==> src/rtl/svm_pattern_decoder_pkg.sv <==
// rtl/svm_pattern_decoder_pkg.sv - shared SVM types, limits and the set vector ROM
package svm_pkg;

    localparam int N_SEG          = 13;
    localparam int N_SET          = 18;
    localparam int PERIOD_MAX_DEF = 1023;
    localparam int TOL_DEF        = 1;

    typedef logic [7:0] vec_t;
    typedef logic [9:0] len_t;
    typedef logic [3:0] idx_t;

    localparam idx_t SEG_LAST = idx_t'(N_SEG - 1);
    localparam idx_t SEG_FULL = idx_t'(N_SEG);

    typedef enum logic [1:0] {
        ST_IDLE,
        ST_CAPTURE,
        ST_CLOSE,
        ST_CALC
    } state_t;

    // Row s-1 holds V1..V7 of set s; a window plays V1..V7 then V6..V1.
    localparam vec_t SET_ROM [N_SET][7] = '{
        '{8'h15, 8'h06, 8'h11, 8'h13, 8'h0e, 8'h01, 8'h14},
        '{8'h15, 8'h11, 8'h06, 8'h13, 8'h01, 8'h0e, 8'h14},
        '{8'h14, 8'h01, 8'h0e, 8'h13, 8'h06, 8'h11, 8'h15},
        '{8'h14, 8'h0e, 8'h01, 8'h13, 8'h11, 8'h06, 8'h15},
        '{8'h13, 8'h06, 8'h15, 8'h11, 8'h0e, 8'h14, 8'h01},
        '{8'h13, 8'h15, 8'h06, 8'h11, 8'h14, 8'h0e, 8'h01},
        '{8'h0e, 8'h01, 8'h14, 8'h13, 8'h06, 8'h15, 8'h11},
        '{8'h0e, 8'h14, 8'h01, 8'h13, 8'h15, 8'h06, 8'h11},
        '{8'h11, 8'h06, 8'h15, 8'h13, 8'h01, 8'h14, 8'h0e},
        '{8'h11, 8'h15, 8'h06, 8'h13, 8'h14, 8'h01, 8'h0e},
        '{8'h01, 8'h0e, 8'h14, 8'h06, 8'h11, 8'h15, 8'h13},
        '{8'h01, 8'h14, 8'h0e, 8'h06, 8'h15, 8'h11, 8'h13},
        '{8'h06, 8'h11, 8'h15, 8'h01, 8'h0e, 8'h14, 8'h13},
        '{8'h06, 8'h15, 8'h11, 8'h01, 8'h14, 8'h0e, 8'h13},
        '{8'h15, 8'h03, 8'h0a, 8'h14, 8'h07, 8'h02, 8'h13},
        '{8'h14, 8'h02, 8'h07, 8'h13, 8'h0a, 8'h03, 8'h15},
        '{8'h13, 8'h03, 8'h0a, 8'h15, 8'h07, 8'h02, 8'h14},
        '{8'h13, 8'h02, 8'h07, 8'h14, 8'h0a, 8'h03, 8'h15}
    };

endpackage

==> src/rtl/svm_pattern_decoder_if.sv <==
// rtl/svm_pattern_decoder_if.sv - vector stream in / recovered pattern out bundle
interface svm_pattern_decoder_if;
    import svm_pkg::*;

    logic       ce;
    vec_t       v_in;
    logic       sync_in;
    len_t       d1;
    len_t       d2;
    len_t       d3;
    len_t       d4;
    len_t       t0;
    logic [7:0] set_out;
    logic       valid;
    logic       seg_err;
    logic       sym_err;
    logic       set_err;

    modport master (
        output ce, v_in, sync_in,
        input  d1, d2, d3, d4, t0, set_out, valid, seg_err, sym_err, set_err
    );

    modport slave (
        input  ce, v_in, sync_in,
        output d1, d2, d3, d4, t0, set_out, valid, seg_err, sym_err, set_err
    );

endinterface

==> src/rtl/svm_set_lookup.sv <==
// rtl/svm_set_lookup.sv - maps the first three vectors after V1 to a set index
module svm_set_lookup
    import svm_pkg::*;
(
    input  vec_t       vec1,
    input  vec_t       vec2,
    input  vec_t       vec3,
    output logic [7:0] set_idx,
    output logic       match
);

    // Scanning downward lets the lowest matching index win.
    always_comb begin
        set_idx = 8'h00;
        match   = 1'b0;
        for (int s = N_SET - 1; s >= 0; s--) begin
            if (SET_ROM[s][1] == vec1 && SET_ROM[s][2] == vec2 && SET_ROM[s][3] == vec3) begin
                set_idx = 8'(s + 1);
                match   = 1'b1;
            end
        end
    end

endmodule

==> src/rtl/svm_pattern_decoder.sv <==
// rtl/svm_pattern_decoder.sv - run-length capture of the SVM vector stream and per-period pattern recovery
module svm_pattern_decoder
    import svm_pkg::*;
#(
    parameter int PERIOD_MAX = PERIOD_MAX_DEF,
    parameter int TOL        = TOL_DEF
) (
    input  logic                 clk,
    input  logic                 rst_n,
    svm_pattern_decoder_if.slave bus
);

    localparam len_t LEN_MAX = len_t'(PERIOD_MAX);
    localparam len_t LEN_TOL = len_t'(TOL);

    state_t     state, state_nxt;
    logic       sync_q, rise;
    idx_t       seg_idx;
    len_t       run_len;
    vec_t       run_vec;
    logic       seg_ovf;
    vec_t       slot_vec [N_SEG];
    len_t       slot_len [N_SEG];
    vec_t       snap_vec [N_SEG];
    len_t       snap_len [N_SEG];
    logic       snap_seg_err;

    logic [12:0] sum_d1, sum_d2, sum_d3, sum_d4, sum_t0;
    logic        sym_now;
    len_t        diff;
    logic [7:0]  lk_set;
    logic        lk_match;

    len_t       c_d1, c_d2, c_d3, c_d4, c_t0;
    logic [7:0] c_set;
    logic       c_match, c_sym, c_seg;

    len_t       d1_r, d2_r, d3_r, d4_r, t0_r;
    logic [7:0] set_r;
    logic       valid_r, seg_err_r, sym_err_r, set_err_r;

    assign rise = bus.sync_in & ~sync_q;

    function automatic len_t sat10(input logic [12:0] s);
        return (s > 13'(LEN_MAX)) ? LEN_MAX : s[9:0];
    endfunction

    always_ff @(posedge clk or negedge rst_n) begin
        if (!rst_n) begin
            state <= ST_IDLE;
        end else if (bus.ce) begin
            state <= state_nxt;
        end
    end

    // Capture runs in every non-idle state, so CLOSE/CALC only pace the result pipeline.
    always_comb begin
        state_nxt = state;
        case (state)
            ST_IDLE:    if (rise) state_nxt = ST_CAPTURE;
            ST_CAPTURE: if (rise) state_nxt = ST_CLOSE;
            ST_CLOSE:   state_nxt = rise ? ST_CLOSE : ST_CALC;
            ST_CALC:    state_nxt = rise ? ST_CLOSE : ST_CAPTURE;
            default:    state_nxt = ST_IDLE;
        endcase
    end

    always_ff @(posedge clk or negedge rst_n) begin
        if (!rst_n) begin
            sync_q       <= 1'b0;
            seg_idx      <= '0;
            run_len      <= '0;
            run_vec      <= '0;
            seg_ovf      <= 1'b0;
            snap_seg_err <= 1'b0;
            for (int i = 0; i < N_SEG; i++) begin
                slot_vec[i] <= '0;
                slot_len[i] <= '0;
                snap_vec[i] <= '0;
                snap_len[i] <= '0;
            end
        end else if (bus.ce) begin
            sync_q <= bus.sync_in;
            if (state == ST_IDLE) begin
                if (rise) begin
                    seg_idx <= '0;
                    run_len <= 10'd1;
                    run_vec <= bus.v_in;
                    seg_ovf <= 1'b0;
                end
            end else if (rise) begin
                // The still-open run goes straight into the snapshot; the rise sample starts the next window.
                for (int i = 0; i < N_SEG; i++) begin
                    snap_vec[i] <= (idx_t'(i) == seg_idx) ? run_vec : slot_vec[i];
                    snap_len[i] <= (idx_t'(i) == seg_idx) ? run_len : slot_len[i];
                end
                snap_seg_err <= seg_ovf | (seg_idx != SEG_LAST);
                seg_idx      <= '0;
                run_len      <= 10'd1;
                run_vec      <= bus.v_in;
                seg_ovf      <= 1'b0;
            end else if (bus.v_in != run_vec) begin
                if (seg_idx < SEG_FULL) begin
                    slot_vec[seg_idx] <= run_vec;
                    slot_len[seg_idx] <= run_len;
                    seg_idx           <= seg_idx + 4'd1;
                end else begin
                    seg_ovf <= 1'b1;
                end
                run_len <= 10'd1;
                run_vec <= bus.v_in;
            end else if (run_len != LEN_MAX) begin
                run_len <= run_len + 10'd1;
            end
        end
    end

    always_comb begin
        sum_d1  = 13'(snap_len[1]) + 13'(snap_len[11]);
        sum_d2  = 13'(snap_len[2]) + 13'(snap_len[10]);
        sum_d3  = 13'(snap_len[4]) + 13'(snap_len[8]);
        sum_d4  = 13'(snap_len[5]) + 13'(snap_len[7]);
        sum_t0  = 13'(snap_len[0]) + 13'(snap_len[3]) + 13'(snap_len[6])
                + 13'(snap_len[9]) + 13'(snap_len[12]);
        sym_now = (snap_vec[0] != snap_vec[12]);
        diff    = '0;
        for (int k = 1; k <= 5; k++) begin
            diff = (snap_len[k] > snap_len[12-k]) ? (snap_len[k] - snap_len[12-k])
                                                  : (snap_len[12-k] - snap_len[k]);
            if (snap_vec[k] != snap_vec[12-k] || diff > LEN_TOL) begin
                sym_now = 1'b1;
            end
        end
    end

    svm_set_lookup u_lookup (
        .vec1    (snap_vec[1]),
        .vec2    (snap_vec[2]),
        .vec3    (snap_vec[3]),
        .set_idx (lk_set),
        .match   (lk_match)
    );

    always_ff @(posedge clk or negedge rst_n) begin
        if (!rst_n) begin
            c_d1      <= '0;
            c_d2      <= '0;
            c_d3      <= '0;
            c_d4      <= '0;
            c_t0      <= '0;
            c_set     <= '0;
            c_match   <= 1'b0;
            c_sym     <= 1'b0;
            c_seg     <= 1'b0;
            d1_r      <= '0;
            d2_r      <= '0;
            d3_r      <= '0;
            d4_r      <= '0;
            t0_r      <= '0;
            set_r     <= '0;
            valid_r   <= 1'b0;
            seg_err_r <= 1'b0;
            sym_err_r <= 1'b0;
            set_err_r <= 1'b0;
        end else if (bus.ce) begin
            if (state == ST_CLOSE) begin
                c_d1    <= sat10(sum_d1);
                c_d2    <= sat10(sum_d2);
                c_d3    <= sat10(sum_d3);
                c_d4    <= sat10(sum_d4);
                c_t0    <= sat10(sum_t0);
                c_set   <= lk_set;
                c_match <= lk_match;
                c_sym   <= sym_now;
                c_seg   <= snap_seg_err;
            end
            valid_r <= (state == ST_CALC);
            if (state == ST_CALC) begin
                // A miscounted window carries no trustworthy slot mapping, so nothing else is reported.
                seg_err_r <= c_seg;
                d1_r      <= c_seg ? '0 : c_d1;
                d2_r      <= c_seg ? '0 : c_d2;
                d3_r      <= c_seg ? '0 : c_d3;
                d4_r      <= c_seg ? '0 : c_d4;
                t0_r      <= c_seg ? '0 : c_t0;
                set_r     <= c_seg ? '0 : c_set;
                sym_err_r <= ~c_seg & c_sym;
                set_err_r <= ~c_seg & ~c_match;
            end
        end
    end

    assign bus.d1      = d1_r;
    assign bus.d2      = d2_r;
    assign bus.d3      = d3_r;
    assign bus.d4      = d4_r;
    assign bus.t0      = t0_r;
    assign bus.set_out = set_r;
    assign bus.valid   = valid_r;
    assign bus.seg_err = seg_err_r;
    assign bus.sym_err = sym_err_r;
    assign bus.set_err = set_err_r;

endmodule
==> src/flat_wrapper.sv <==
// flat-port wrapper written by rule: the top's interface ports become plain ports
module svm_pattern_decoder_flat import svm_pkg::*;
#(
    parameter int PERIOD_MAX = PERIOD_MAX_DEF,
    parameter int TOL        = TOL_DEF
)
  (clk, rst_n, bus_ce, bus_v_in, bus_sync_in, bus_d1, bus_d2, bus_d3, bus_d4, bus_t0, bus_set_out, bus_valid, bus_seg_err, bus_sym_err, bus_set_err);
  svm_pattern_decoder_if bus_i ();
  input  logic clk;
  input  logic rst_n;
  input wire logic [$bits(bus_i.ce)-1:0] bus_ce;
  input wire logic [$bits(bus_i.v_in)-1:0] bus_v_in;
  input wire logic [$bits(bus_i.sync_in)-1:0] bus_sync_in;
  output wire logic [$bits(bus_i.d1)-1:0] bus_d1;
  output wire logic [$bits(bus_i.d2)-1:0] bus_d2;
  output wire logic [$bits(bus_i.d3)-1:0] bus_d3;
  output wire logic [$bits(bus_i.d4)-1:0] bus_d4;
  output wire logic [$bits(bus_i.t0)-1:0] bus_t0;
  output wire logic [$bits(bus_i.set_out)-1:0] bus_set_out;
  output wire logic [$bits(bus_i.valid)-1:0] bus_valid;
  output wire logic [$bits(bus_i.seg_err)-1:0] bus_seg_err;
  output wire logic [$bits(bus_i.sym_err)-1:0] bus_sym_err;
  output wire logic [$bits(bus_i.set_err)-1:0] bus_set_err;
  assign bus_i.ce = bus_ce;
  assign bus_i.v_in = bus_v_in;
  assign bus_i.sync_in = bus_sync_in;
  assign bus_d1 = bus_i.d1;
  assign bus_d2 = bus_i.d2;
  assign bus_d3 = bus_i.d3;
  assign bus_d4 = bus_i.d4;
  assign bus_t0 = bus_i.t0;
  assign bus_set_out = bus_i.set_out;
  assign bus_valid = bus_i.valid;
  assign bus_seg_err = bus_i.seg_err;
  assign bus_sym_err = bus_i.sym_err;
  assign bus_set_err = bus_i.set_err;
  svm_pattern_decoder #(.PERIOD_MAX(PERIOD_MAX), .TOL(TOL)) u_core (.clk(clk), .rst_n(rst_n), .bus(bus_i));
endmodule
==> config.mk <==
export PLATFORM = ihp-sg13g2
export DESIGN_NAME = svm_pattern_decoder_flat
export DESIGN_NICKNAME = d
export VERILOG_FILES = /design/src/rtl/svm_pattern_decoder_pkg.sv /design/src/rtl/svm_pattern_decoder_if.sv /design/src/rtl/svm_set_lookup.sv /design/src/rtl/svm_pattern_decoder.sv /design/src/flat_wrapper.sv
export SDC_FILE = /design/constraint.sdc
export NUM_CORES = 1
export LEC_CHECK = 0
export BUFFER_PORTS_ARGS = -buffer_cell sg13g2_buf_2
export CAP_MARGIN = 20
export CORE_MARGIN = 17
export CORE_UTILIZATION = 50
export CTS_CLUSTER_SIZE = 6
export DETAILED_ROUTE_END_ITERATION = 16
export PLACE_DENSITY = 0.71
export SYNTH_ARGS = -nofsm -noshare
export SYNTH_HDL_FRONTEND = slang
export SYNTH_SLANG_ARGS = --single-unit
==> constraint.sdc <==
create_clock -name clk -period 2.45 [get_ports clk]
set_input_delay 0.245 -clock clk [delete_from_list [all_inputs] [get_ports clk]]
set_output_delay 0.245 -clock clk [all_outputs]
set_load 0.01 [all_outputs]
After elaboration in Yosys (flattened, before gate mapping)
Index checks and enable logic that the tools add are counted.
{"block": "classes", "add_sub_neg": 20, "magnitude_cmp": 18, "n_eq_ne": 49, "muxes": 112, "bitwise": 10, "n_reduce_logical": 52}
{"operator": "two-way mux 10 bit", "n": 34}
{"operator": "two-way mux 8 bit", "n": 35}
{"operator": "bitwise mux 130 bit", "n": 1}
{"operator": "bitwise mux 104 bit", "n": 1}
{"operator": "subtractor 10 bit", "n": 10}
{"operator": "equality test 5 x 8 -> 1 bit, first input constant", "n": 10}
{"operator": "greater-than comparator 13 x 10 -> 1 bit, second input constant", "n": 5}
{"operator": "!= test 8 bit", "n": 7}
{"operator": "adder 10 x 10 -> 11 bit", "n": 5}
{"operator": "greater-than comparator 10 x 1 -> 1 bit, second input constant", "n": 5}
{"operator": "greater-than comparator 10 bit", "n": 5}
{"operator": "demux 10 bit (select 4 bit)", "n": 1}
{"operator": "adder 13 x 10 -> 13 bit", "n": 3}
{"operator": "logical AND 1 bit", "n": 33}
{"operator": "demux 8 bit (select 4 bit)", "n": 1}
{"operator": "equality test 3 x 8 -> 1 bit, first input constant", "n": 4}
{"operator": "two-way mux 1 bit", "n": 29}
{"operator": "equality test 1 x 8 -> 1 bit, first input constant", "n": 3}
{"operator": "equality test 4 x 8 -> 1 bit, first input constant", "n": 3}
{"operator": "equality test 4 bit, first input constant", "n": 5}
{"operator": "two-way mux 4 bit", "n": 5}
{"operator": "equality test 2 x 8 -> 1 bit, first input constant", "n": 2}
{"operator": "equality test 3 x 4 -> 1 bit, first input constant", "n": 4}
{"operator": "AND reduction 3 bit", "n": 4}
{"operator": "other kinds (27)", "n": 46}
{"block": "totals", "register_bits": 610, "inputBits": 12, "output_inout_bits": 62, "elab_cells": 338}

Depth between registers and ports, before layout
Gate-level depths: netlist of run 1.
{"block": "logic_depth", "word_depth": 21, "mapped_depth": 22, "mapped_depth_nobuf": 14}

Hierarchy
From an unflattened synthesis of run 1, not the netlist that was laid out.
{"block": "hier_totals", "cells_unflattened": 3893, "hier_area_um2": 61833.6}
{"module": "svm_pattern_decoder", "instances": 1, "cells_each": 3791, "area_per_inst_um2": 60826.7, "seq_area_each_um2": 29491.3}
{"module": "svm_set_lookup", "instances": 1, "cells_each": 102, "area_per_inst_um2": 1006.9, "seq_area_each_um2": 0.0}

Worst setup path before layout of run 1
Ideal clock, no wire load.
{"block": "synth_timing", "path_type": "flip-flop to flip-flop", "startpoint": "register u_core.snap_len[92] (netlist bit)", "endpoint": "register u_core.c_t0[8]", "setup_time_ns": 0.124, "arrival_time_ns": 2.441, "required_time_ns": 2.326, "setup_slack_ns": -0.116, "path_stages_with_launch": 20, "n_path_buf": 5, "synth_period_minus_slack_ns": 2.566, "cell_sequence": "dfrbpq_1 -> buf_16 -> xnor2_1 -> xor2_1 -> nand4_1 -> nand4_1 -> xor2_1 -> a221oi_1 -> or3_1 -> buf_4 -> a221oi_1 -> buf_4 -> nand4_1 -> and4_1 -> buf_4 -> and3_1 -> or4_1 -> o21ai_1 -> buf_8 -> o21ai_1"}
{"block": "synth_between", "elab_chain_cells": 6}
{"element": "start: declaration", "line_no": "svm_pattern_decoder.sv:25", "source": "len_t snap_len [N_SEG];"}
{"element": "start signal: indexed assignment", "line_no": "svm_pattern_decoder.sv:95", "source": "snap_len[i] <= (idx_t'(i) == seg_idx) ? run_len : slot_len[i];"}
{"element": "adder 10 x 10 -> 11 bit (*)", "line_no": "svm_pattern_decoder.sv:123", "source": "sum_t0 = 13'(snap_len[0]) + 13'(snap_len[3]) + 13'(snap_len[6])"}
{"element": "adder 13 x 10 -> 13 bit (*)", "line_no": "svm_pattern_decoder.sv:123"}
{"element": "adder 13 x 10 -> 13 bit (*) (2 in a row)", "line_no": "svm_pattern_decoder.sv:124", "source": "+ 13'(snap_len[9]) + 13'(snap_len[12]);"}
{"element": "greater-than comparator 13 x 10 -> 1 bit", "line_no": "svm_pattern_decoder.sv:45", "source": "return (s > 13'(LEN_MAX)) ? LEN_MAX : s[9:0];"}
{"element": "two-way mux 10 bit (*)", "line_no": "svm_pattern_decoder.sv:45"}
{"element": "end signal: assignment", "line_no": "svm_pattern_decoder.sv:171", "source": "c_t0 <= sat10(sum_t0);"}
{"element": "end: declaration", "line_no": "svm_pattern_decoder.sv:34", "source": "len_t c_d1, c_d2, c_d3, c_d4, c_t0;"}
Mark *: on every way between the ends. The rest lies on a longest branch, timed or not.
A chain may end at the register's enable or synchronous reset.

Final worst setup path of run 1
{"block": "layout_timing", "startpoint": "register u_core.snap_len[92] (netlist bit)", "endpoint": "register u_core.c_t0[6]"}
The elaborated chain is that of the path after synthesis.

==> results of run 1 <==
## worst max-delay path, delay by kind of cell, from the launching register on
family	cells	cell delay (ns)
AOI/OAI and AO/OA	4	0.58
xor gates and xnor gates	2	0.26
buffers and inverters	7	0.73
DFF	1	0.21
and+or+nand+nor	7	0.77
## synth_stat cells, types with 2 or more instances
| library cell | count | area share [%] |
|---|---|---|
| dfrbpq_1 | 596 | 47 |
| a21oi_1 | 441 | 6.4 |
| buf_1 | 432 | 5.0 |
| nor2_1 | 340 | 4.0 |
| mux2_1 | 327 | 9.5 |
| nand2_1 | 287 | 3.3 |
| o21ai_1 | 259 | 3.8 |
| nor2b_1 | 174 | 2.5 |
| xnor2_1 | 144 | 3.4 |
| inv_1 | 121 | 1.1 |
| nand2b_1 | 94 | 1.4 |
| and2_1 | 88 | 1.3 |
| nor3_1 | 88 | 1.3 |
| nand3_1 | 76 | 1.1 |
| a21o_1 | 71 | 1.5 |
| xor2_1 | 62 | 1.4 |
| a22oi_1 | 51 | 0.89 |
| a221oi_1 | 46 | 1.1 |
| nand4_1 | 40 | 0.70 |
| nor4_1 | 37 | 0.65 |
| and3_1 | 23 | 0.47 |
| or2_1 | 22 | 0.32 |
| or3_1 | 19 | 0.39 |
| buf_2 | 16 | 0.23 |
| and4_1 | 12 | 0.28 |
| nand3b_1 | 10 | 0.20 |
| or4_1 | 9 | 0.21 |
| a21oi_2 | 8 | 0.19 |
| buf_4 | 7 | 0.16 |
| buf_8 | 3 | 0.11 |
| nor3_2 | 2 | 0.053 |
## worst paths after layout
kind / start / end / slack [ns] / depth (start not counted)
setup / recovery: u_core.snap_len[92]$_DFFE_PN0P_ / u_core.c_t0[6]$_DFFE_PN0P_ / -0.23 / 20
hold / removal: bus_v_in[2] / u_core.run_vec[2]$_DFFE_PN0P_ / 0.1 / 2
setup reg to reg: u_core.snap_len[92]$_DFFE_PN0P_ / u_core.c_t0[6]$_DFFE_PN0P_ / -0.23 / 20
hold reg to reg: u_core.bus.d2[7]$_DFFE_PN0P_ / u_core.bus.d2[7]$_DFFE_PN0P_ / 0.28 / 2
max in group asynchronous: rst_n / u_core.snap_vec[65]$_DFFE_PN0P_ / 1.41 / 5
min in group asynchronous: rst_n / u_core.slot_len[108]$_DFFE_PN0P_ / 0.40 / 2
## power breakdown
part / internal, mW / switching (mW)
registers: 17.2 / 1.39
clock network: 7.64 / 3.28
logic: 7.19 / 8.46
total: 32.1 / 13.1
## kinds of logic (layout without fill, tap and decap cells)
| family | Yosys count | in the layout | share of synthesized area [%] |
|---|---|---|---|
| multiplexers | 327 | 327 | 9.54 |
| buffers and inverters | 581 | 1080 | 6.70 |
| flip-flops | 596 | 596 | 47.0 |
| AND/OR/NAND/NOR | 1321 | 1321 | 18.2 |
| AO/OA/AOI/OAI | 876 | 876 | 13.8 |
| XOR/XNOR | 206 | 206 | 4.81 |
| other | 1 | 3 | 0.0117 |
## sequential cells by signal (all words and copies together) (netlist names), 96 cells and up
| signal | cells |
|---|---|
| u_core.snap_vec | 96 |
| u_core.slot_len | 130 |
| u_core.slot_vec | 96 |
| u_core.snap_len | 130 |
## area by class of cell
class                           instances  area, µm²
Clock buffer                          134       5890
Clock inverter                          1       10.9
Tie cell                                3       21.8
Multi-Input combinational cell       2730      29200
Inverter                              122        666
Timing Repair Buffer                  823       6570
Sequential cell                       596      29200
Fill cell                            6331      51000
## repair_timing
item | in CTS | in global routing
resized for setup | 8 | 95
setup buffers | 23 | 76
hold buffers | 0 | 0
setup endpoints to repair | 10 | 46
pin swaps | 27 | 110
## per-layer routing
metal	vias to the layer above	wire [µm]	track usage, %
Metal4	10	3860	0.134
Metal1	14600	-	-
Metal5	-	54	0
Metal3	617	54900	17.1
Metal2	12800	58700	22.9
==> impl_metrics.py, run 1 <==
metrics = {
    "timing": {
        "setup_violations": 10,
        "rsz0062_at_grt": "yes",
        "fin_crit_sh_pct": 109,
        "worst_pin_slew_ns": 0.425,
        "drv_fanout": 1,
        "tns_ns": -2.12,
        "hold_viol": 0,
        "layout_min_cycle_time_ns": 2.68,
        "drv_slew": 0,
        "fin_ws_ns": -0.226,
        "max_freq_mhz": 374,
        "max_slew_margin_pct": 83.0,
        "holdWs_ns": 0.0996,
        "fin_skew_ns": 0.0143,
    },
    "floorplanning": {
        "dieArea_mm2": 0.150,
        "die_x_um": 387,
        "rows": 92,
        "fp.coreArea_mm2": 0.123,
        "die_h_um": 387,
        "start_util_pct": 50.8,
        "ios": 74,
        "tap-cell-count": 0,
    },
    "worst_setup_path": {
        "cp.arrival_ns": 2.90,
        "max_stage_delay_ns": 0.22,
        "start_kind": "flip-flop",
        "critPathMaxFanout": 5,
        "cp.required_ns": 2.68,
        "criticalPathCategory": "flip-flop to flip-flop",
        "critPathCaptureType": "flip-flop",
        "worstPathCellList": "buf_8 > nand2_2 > a221oi_1 > buf_2 > buf_1 > xnor2_1 > xnor2_1 > or2_1 > and3_1 > a221oi_1 > buf_2 > buf_1 > nand3_1 > and3_1 > and3_1 > or4_1 > o21ai_1 > buf_1 > buf_2 > a21oi_2",
        "crit_slowest_cell": "a221oi_1",
    },
    "synth": {
        "synthCells": 3908,
        "netlist_area_mm2": 0.0622,
        "syn_avg_cell_area_um2": 15.9,
        "yosys_warnings": 1,
        "synth_seq_area_share_pct": 47.0,
        "ys_ff_latch": 596,
        "ys.flop_type": "dfrbpq_1",
        "yosysUniqueCellTypes": 34,
    },
    "layout": {
        "n_antenna_cell": 0,
        "layout_common_cells": "buf_1, dfrbpq_1, a21oi_1",
        "fin_cells": 4409,
        "nNetsFinal": 4405,
        "final_common_cell": "buf_1",
        "drive_above_1_share_pct": 8.51,
        "areaGrowthSynthToFinish_pct": 15.0,
        "post-route-cell-area_mm2": 0.0715,
        "utilization_pct": 58.4,
    },
    "drt": {
        "drt_iter0_drc": 1457,
        "avgRoutedWirePerCell_um": 26.7,
        "drtAntennaViolNets": 0,
        "viasPerCell": 6.35,
        "drc": 0,
        "drt_wl_total_um": 118000,
        "dr.pass1.iters": 5,
        "vias": 28000,
    },
    "clocking": {
        "root_buffer": "buf_16",
        "cts_tree": "done",
        "clock-sinks": 596,
        "clockBufferDepth": 3,
        "htreeDepth": 4,
        "path_clk_slew_ns": 0.02,
        "clock_latency_ns": 0.35,
        "cts_made_buffers": 117,
    },
    "power": {
        "p_total_mw": 45.2,
        "p_leak_nw": 3670,
        "power_per_cell_area_mw_per_mm2": 632,
        "vdd_drop_max_uv": 16400,
    },
    "place": {
        "gp_congestion": 0.469,
        "dpl_cell_area_mm2": 0.0645,
        "dp_slack_ns": -0.219,
        "dp_cells": 4181,
        "hpwlAfterDp_um": 88600,
        "portBuffers": 70,
    },
    "job": {
        "maxCapViolCount": 0,
    },
    "global_routing": {
        "grt_pass1_vias": 28000,
        "overflow": 0,
        "grt_usage_pct": 9.90,
        "grt_max_degree": 17,
        "grt_antenna_before_repair": 0,
        "grt_pass1_wl_um": 182000,
    },
    "run_status": {
        "violations": "max-fanout violations, negative setup slack",
        "status": "finished, violations left",
    },
    "worst_hold_path": {
        "min_path_type": "input port to flip-flop",
    },
}
No activity file was read; power rests on OpenSTA's default activity.
==> run 2, diff against run 1 <==
--- a/config.mk
+++ b/config.mk
@@ -12,4 +12,5 @@
 export CTS_CLUSTER_SIZE = 6
 export DETAILED_ROUTE_END_ITERATION = 16
+export MAX_ROUTING_LAYER = Metal4
 export PLACE_DENSITY = 0.71
 export SYNTH_ARGS = -nofsm -noshare
==> constraint.sdc (replaced) <==
create_clock -name clk -period 2.45 [get_ports clk]
set_input_delay 0.49 -clock clk [delete_from_list [all_inputs] [get_ports clk]]
set_output_delay 0.49 -clock clk [all_outputs]
set_load 0.01 [all_outputs]
==> run 2 against run 1 <==
Compared with the run above: the flow still finishes with violations (max-fanout violations, negative setup slack); power rose by 0.73%; clock skew fell by 0.0014 ns; combinational power about the same.
==> impl_metrics.py, run 2 (synthesis gave the netlist of run 1 again) <==
metrics = {
    "timing": {
        "fin_crit_sh_pct": 111,
        "rsz0062_at_grt": "yes",
        "tns_ns": -2.28,
        "drv_slew": 0,
        "fin_skew_ns": 0.0129,
        "layout_min_cycle_time_ns": 2.71,
        "setup_violations": 10,
        "fin_ws_ns": -0.261,
        "worst_pin_slew_ns": 0.569,
        "max_slew_margin_pct": 77.3,
        "hold_viol": 0,
        "drv_fanout": 1,
        "max_freq_mhz": 369,
    },
    "worst_setup_path": {
        "reg2reg_from": "u_core.snap_len[91]$_DFFE_PN0P_",
        "cp.required_ns": 2.67,
        "max_stage_delay_ns": 0.21,
        "crit_slowest_cell": "dfrbpq_2",
        "critPathMaxFanout": 5,
        "cp.arrival_ns": 2.93,
        "reg2regPathDepth": 29,
        "critPathCaptureType": "flip-flop",
        "r2r_setup_slack_ns": -0.26,
        "crit_top_cell": "buf_1",
        "criticalPathCategory": "flip-flop to flip-flop",
        "start_kind": "flip-flop",
        "regToRegEndpoint": "u_core.c_t0[1]$_DFFE_PN0P_",
    },
    "worst_hold_path": {
        "worst_hold_path.endpoint": "u_core.bus.d2[0]$_DFFE_PN0P_",
        "min_path_type": "flip-flop to flip-flop",
        "min_from": "u_core.bus.d2[0]$_DFFE_PN0P_",
        "min_path_cells": 2,
    },
    "drt": {
        "drt_wl_total_um": 119000,
        "wl_metal4_um": 3450,
        "drtAntennaViolNets": 0,
        "dr.pass1.iters": 5,
        "avgRoutedWirePerCell_um": 26.9,
        "route.metal3.wl_um": 56200,
        "vias": 28100,
        "viasPerCell": 6.36,
        "metal2_length_um": 59100,
        "drt_iter0_drc": 1613,
        "drc": 0,
    },
    "layout": {
        "reg_top3": "u_core.slot_len: 130 flops, u_core.snap_len: 130 flops",
        "n_antenna_cell": 0,
        "layout_common_cells": "buf_1, dfrbpq_1, a21oi_1",
        "areaGrowthSynthToFinish_pct": 15.5,
        "fin_cells": 4422,
        "drive_above_1_share_pct": 8.77,
        "utilization_pct": 58.6,
        "n_fill_cell": 6220,
        "nNetsFinal": 4418,
        "final_common_cell": "buf_1",
    },
    "clocking": {
        "root_buffer": "buf_16",
        "clock-sinks": 596,
        "clock_latency_ns": 0.35,
        "cts_made_buffers": 117,
        "cts_hold_buf": 0,
        "path_clk_slew_ns": 0.02,
        "clockBufferDepth": 3,
        "htreeDepth": 4,
        "cts_tree": "done",
    },
    "global_routing": {
        "grt_pass1_wl_um": 186000,
        "grt_antenna_before_repair": 0,
        "grt_usage_pct": 14.0,
        "grt_max_degree": 17,
        "overflow": 0,
        "grt_pass1_vias": 28500,
    },
    "floorplanning": {
        "die_h_um": 387,
        "tap-cell-count": 0,
        "fp.coreArea_mm2": 0.123,
        "die_x_um": 387,
        "rows": 92,
        "ios": 74,
        "start_util_pct": 50.8,
        "dieArea_mm2": 0.150,
    },
    "run_status": {
        "status": "finished, violations left",
        "violations": "max-fanout violations, negative setup slack",
    },
    "power": {
        "vdd_drop_max_uv": 20000,
        "p_total_mw": 45.5,
        "power_per_cell_area_mw_per_mm2": 634,
        "p_leak_nw": 3680,
    },
    "place": {
        "gp_congestion": 0.590,
        "hpwlAfterDp_um": 89700,
        "dp_slack_ns": -0.214,
        "portBuffers": 70,
        "dp_cells": 4198,
    },
    "job": {
        "maxCapViolCount": 0,
    },
}
[run 2: cell count changes in the layout (fill, tap and decap cells not counted), sizes merged]
cell / change
buf: +13
[run 2: worst max path at each step]
| stage | startpoint | to | slack, ns | depth (start not counted) |
|---|---|---|---|---|
| 2_1_floorplan | u_core.snap_len[92]$_DFFE_PN0P_ | u_core.c_t0[8]$_DFFE_PN0P_ | -0.04 | 19 |
| 3_3_place_gp | u_core.snap_len[91]$_DFFE_PN0P_ | u_core.c_t0[9]$_DFFE_PN0P_ | -0.10 | 17 |
| 3_5_place_dp | u_core.snap_len[92]$_DFFE_PN0P_ | u_core.c_t0[9]$_DFFE_PN0P_ | -0.21 | 16 |
| 4_1_cts | u_core.snap_len[92]$_DFFE_PN0P_ | u_core.c_t0[9]$_DFFE_PN0P_ | -0.12 | 16 |
| 5_1_grt | u_core.snap_len[91]$_DFFE_PN0P_ | u_core.c_t0[1]$_DFFE_PN0P_ | -0.47 | 29 |
| 6_report | u_core.snap_len[91]$_DFFE_PN0P_ | u_core.c_t0[1]$_DFFE_PN0P_ | -0.26 | 29 |
[run 2: critical path: cells and delay by family, from the launching register on]
family,cells,cell delay (ns)
AO/OA/AOI/OAI,2,0.17
flip-flops,1,0.21
XOR/XNOR,5,0.68
buffers and inverters,22,1.53
[run 2: area by class of cell]
cell class                      count  area [µm²]  area share (%)
Clock buffer                      134        5890            8.20
Sequential cell                   596       29200            40.7
Tie cell                            3        21.8          0.0303
Multi-Input combinational cell   2730       29100            40.5
Clock inverter                      1        10.9          0.0152
Inverter                          122         666           0.927
Timing Repair Buffer              836        6940            9.67
[run 2: stage by stage]
| stage | hold WS (ns) | area [µm²] |
|---|---|---|
| final | 0.278 | 71800 |
| after global routing | 0.290 | 71800 |
| after CTS | 0.280 | 71200 |
| after detailed placement | 0.275 | 64900 |
| after global placement | 0.269 | 64900 |
| after floorplan | 0.261 | 62200 |
[run 2: timing repair]
item | 4_1_cts | 5_1_grt
gates resized for setup | 15 | 65
setup buffers | 51 | 46
setup endpoints to repair | 27 | 48
pin swaps | 42 | 84
[run 2: report_power, final]
part,switching (mW),total [mW],internal (mW)
combinational,8.55,15.9,7.36
clock,3.30,10.9,7.64
sequential,1.44,18.7,17.2
[run 2: layer usage]
| metal | track usage [%] | share of wire (%) |
|---|---|---|
| Metal5 | - | 0 |
| Metal4 | 0.117 | 2.9 |
| Metal3 | 17.6 | 47 |
| Metal2 | 23.3 | 50 |
==> run 3, diff against run 2 <==
- PLACE_DENSITY: 0.71 -> 0.68
- clock period: 2.45 -> 2.5 ns (I/O delays scaled with it)
==> run 3 against run 2 <==
Compared with the run above: the run still ends with max-fanout violations, negative setup slack unresolved; sequential cell count stayed put; global-route usage hardly changed; final area is 0.67% lower; maximum frequency is 6.7% higher; via count is 0.76% lower; clock power hardly changed; wire length is 0.58% higher; sequential power is 2% lower; sequential share of layout area is 0.28 points higher; die area stayed put.
==> impl_metrics.py, run 3 (synthesis gave the netlist of run 1 again) <==
metrics = {
    "place": {
        "hpwlAfterDp_um": 90800,
        "dp_cells": 4159,
        "dp_slack_ns": -0.111,
        "portBuffers": 70,
        "gp_congestion": 0.585,
    },
    "layout": {
        "fin_cells": 4395,
        "layout_common_cells": "buf_1, dfrbpq_1, a21oi_1",
        "n_fill_cell": 6410,
        "areaGrowthSynthToFinish_pct": 14.7,
        "drive_above_1_share_pct": 8.21,
        "reg_top3": "u_core.slot_len: 130 flops, u_core.snap_len: 130 flops",
        "nNetsFinal": 4391,
        "n_antenna_cell": 0,
        "utilization_pct": 58.2,
        "final_common_cell": "buf_1",
    },
    "timing": {
        "max_freq_mhz": 394,
        "fin_skew_ns": 0.0226,
        "fin_ws_ns": -0.0413,
        "fin_crit_sh_pct": 102,
        "max_slew_margin_pct": 81.6,
        "holdWs_ns": 0.276,
        "hold_viol": 0,
        "rsz0062_at_grt": "yes",
        "drv_fanout": 1,
        "drv_slew": 0,
        "layout_min_cycle_time_ns": 2.54,
        "setup_violations": 9,
        "worst_pin_slew_ns": 0.461,
    },
    "worst_setup_path": {
        "crit_top_cell": "xnor2_1",
        "criticalPathCategory": "flip-flop to flip-flop",
        "crit_family": "simple AND/OR/NAND/NOR gates",
        "critPathMaxFanout": 8,
        "max_stage_delay_ns": 0.24,
        "crit_slowest_cell": "nand4_1",
        "cp_num_buf_inv": 3,
        "start_kind": "flip-flop",
        "critPathCaptureType": "flip-flop",
        "cp.required_ns": 2.72,
        "cp.arrival_ns": 2.76,
        "worstPathCellList": "xnor2_1 > xnor2_1 > xnor2_1 > xor2_1 > buf_1 > nand3b_1 > a21o_1 > a221oi_1 > a221oi_1 > buf_2 > nand4_1 > nand4_1 > nor3_1 > or4_1 > o21ai_1 > buf_8 > a22oi_1",
    },
    "power": {
        "vdd_drop_max_uv": 20500,
        "p_total_mw": 44.1,
        "p_leak_nw": 3670,
        "clkPwrFrac_pct": 24.3,
        "intPower_mw": 31.3,
        "combPwrFrac_pct": 34.2,
        "power_per_cell_area_mw_per_mm2": 618,
        "power_frac_seq_pct": 41.5,
        "switching_share_pct": 29.0,
        "p_sw_mw": 12.8,
    },
    "global_routing": {
        "grt_pass1_wl_um": 185000,
        "grt_usage_pct": 14.0,
        "grt_max_degree": 17,
        "grt_pass1_vias": 28000,
        "overflow": 0,
        "grt_antenna_before_repair": 0,
    },
    "worst_hold_path": {
        "min_path_type": "flip-flop to flip-flop",
    },
    "floorplanning": {
        "die_x_um": 387,
        "start_util_pct": 50.8,
        "ios": 74,
        "die_h_um": 387,
        "dieArea_mm2": 0.150,
        "tap-cell-count": 0,
        "fp.coreArea_mm2": 0.123,
        "rows": 92,
    },
    "run_status": {
        "violations": "max-fanout violations, negative setup slack",
        "status": "finished, violations left",
    },
    "drt": {
        "dr.pass1.iters": 7,
        "drt_iter0_drc": 1300,
        "vias": 27900,
        "drtAntennaViolNets": 0,
        "drc": 0,
        "viasPerCell": 6.35,
        "avgRoutedWirePerCell_um": 27.2,
        "drt_wl_total_um": 119000,
    },
    "clocking": {
        "clockBufferDepth": 3,
        "root_buffer": "buf_16",
        "cts_made_buffers": 117,
        "clock_latency_ns": 0.36,
        "clock-sinks": 596,
        "cts_tree": "done",
        "path_clk_slew_ns": 0.03,
        "htreeDepth": 4,
        "cts_hold_buf": 0,
    },
    "job": {
        "maxCapViolCount": 0,
    },
}
[run 3: path summary, 6_finish.rpt]
kind                       depth (start not counted)                                to                       startpoint  slack (ns)
max                                               17        u_core.c_t0[9]$_DFFE_PN0P_  u_core.snap_len[91]$_DFFE_PN0P_       -0.04
max in group asynchronous                          5  u_core.snap_len[110]$_DFFE_PN0P_                            rst_n        1.20
min reg2reg                                        2      u_core.bus.t0[8]$_DFFE_PN0P_     u_core.bus.t0[8]$_DFFE_PN0P_        0.28
max reg2reg                                       17        u_core.c_t0[9]$_DFFE_PN0P_  u_core.snap_len[91]$_DFFE_PN0P_       -0.04
min in group asynchronous                          2    u_core.snap_vec[3]$_DFFE_PN0P_                            rst_n        0.64
min                                                2      u_core.bus.t0[8]$_DFFE_PN0P_     u_core.bus.t0[8]$_DFFE_PN0P_        0.28
[run 3: layout make-up]
cell class	count	area (µm²)	area share (%)
Clock inverter	1	10.9	0.0153
Timing Repair Buffer	809	6380	8.95
Clock buffer	134	5890	8.25
Multi-Input combinational cell	2730	29100	40.8
Inverter	122	673	0.944
Tie cell	3	21.8	0.0305
Sequential cell	596	29200	41.0
[run 3: power by group through the flow]
stage / Sequential [mW] / Combinational, mW / Clock, mW
finish: 18.3 / 15.1 / 10.7
floorplan: 17.6 / 11.1 / 0
global route: 18.5 / 16.7 / 11.1
detailed placement: 18.3 / 14.2 / 0
CTS: 18.3 / 14.4 / 10.8
global placement: 18.3 / 14.0 / 0
[run 3: stage by stage]
step / setup TNS [ns] / instance area, µm²
floorplan: 0 / 62200
global placement: -0.381 / 64300
detailed placement: -1.07 / 64300
CTS: -0.0211 / 70400
global route: -2.28 / 71300
finish: -0.184 / 71300
[run 3: worst min-delay path, cell delays in order, from the launching register on]
cell	delay [ns]
dfrbpq_1	0.17
nand2_1	0.03
o21ai_1	0.04
[run 3: layer usage]
metal / GRT usage, % / vias up / wire (µm)
Metal4: 0.0837 / 0 / 3160
Metal1: - / 14600 / -
Metal5: - / - / 0
Metal2: 23.3 / 12700 / 59600
Metal3: 17.7 / 550 / 56700
[run 3: timing repair]
| action | 4_1_cts | 5_1_grt |
|---|---|---|
| pin swaps | 21 | 84 |
| setup buffers | 24 | 83 |
| setup endpoints to repair | 22 | 45 |
| resized for setup | 6 | 74 |
| endpoints found under the hold margin | 0 | 0 |
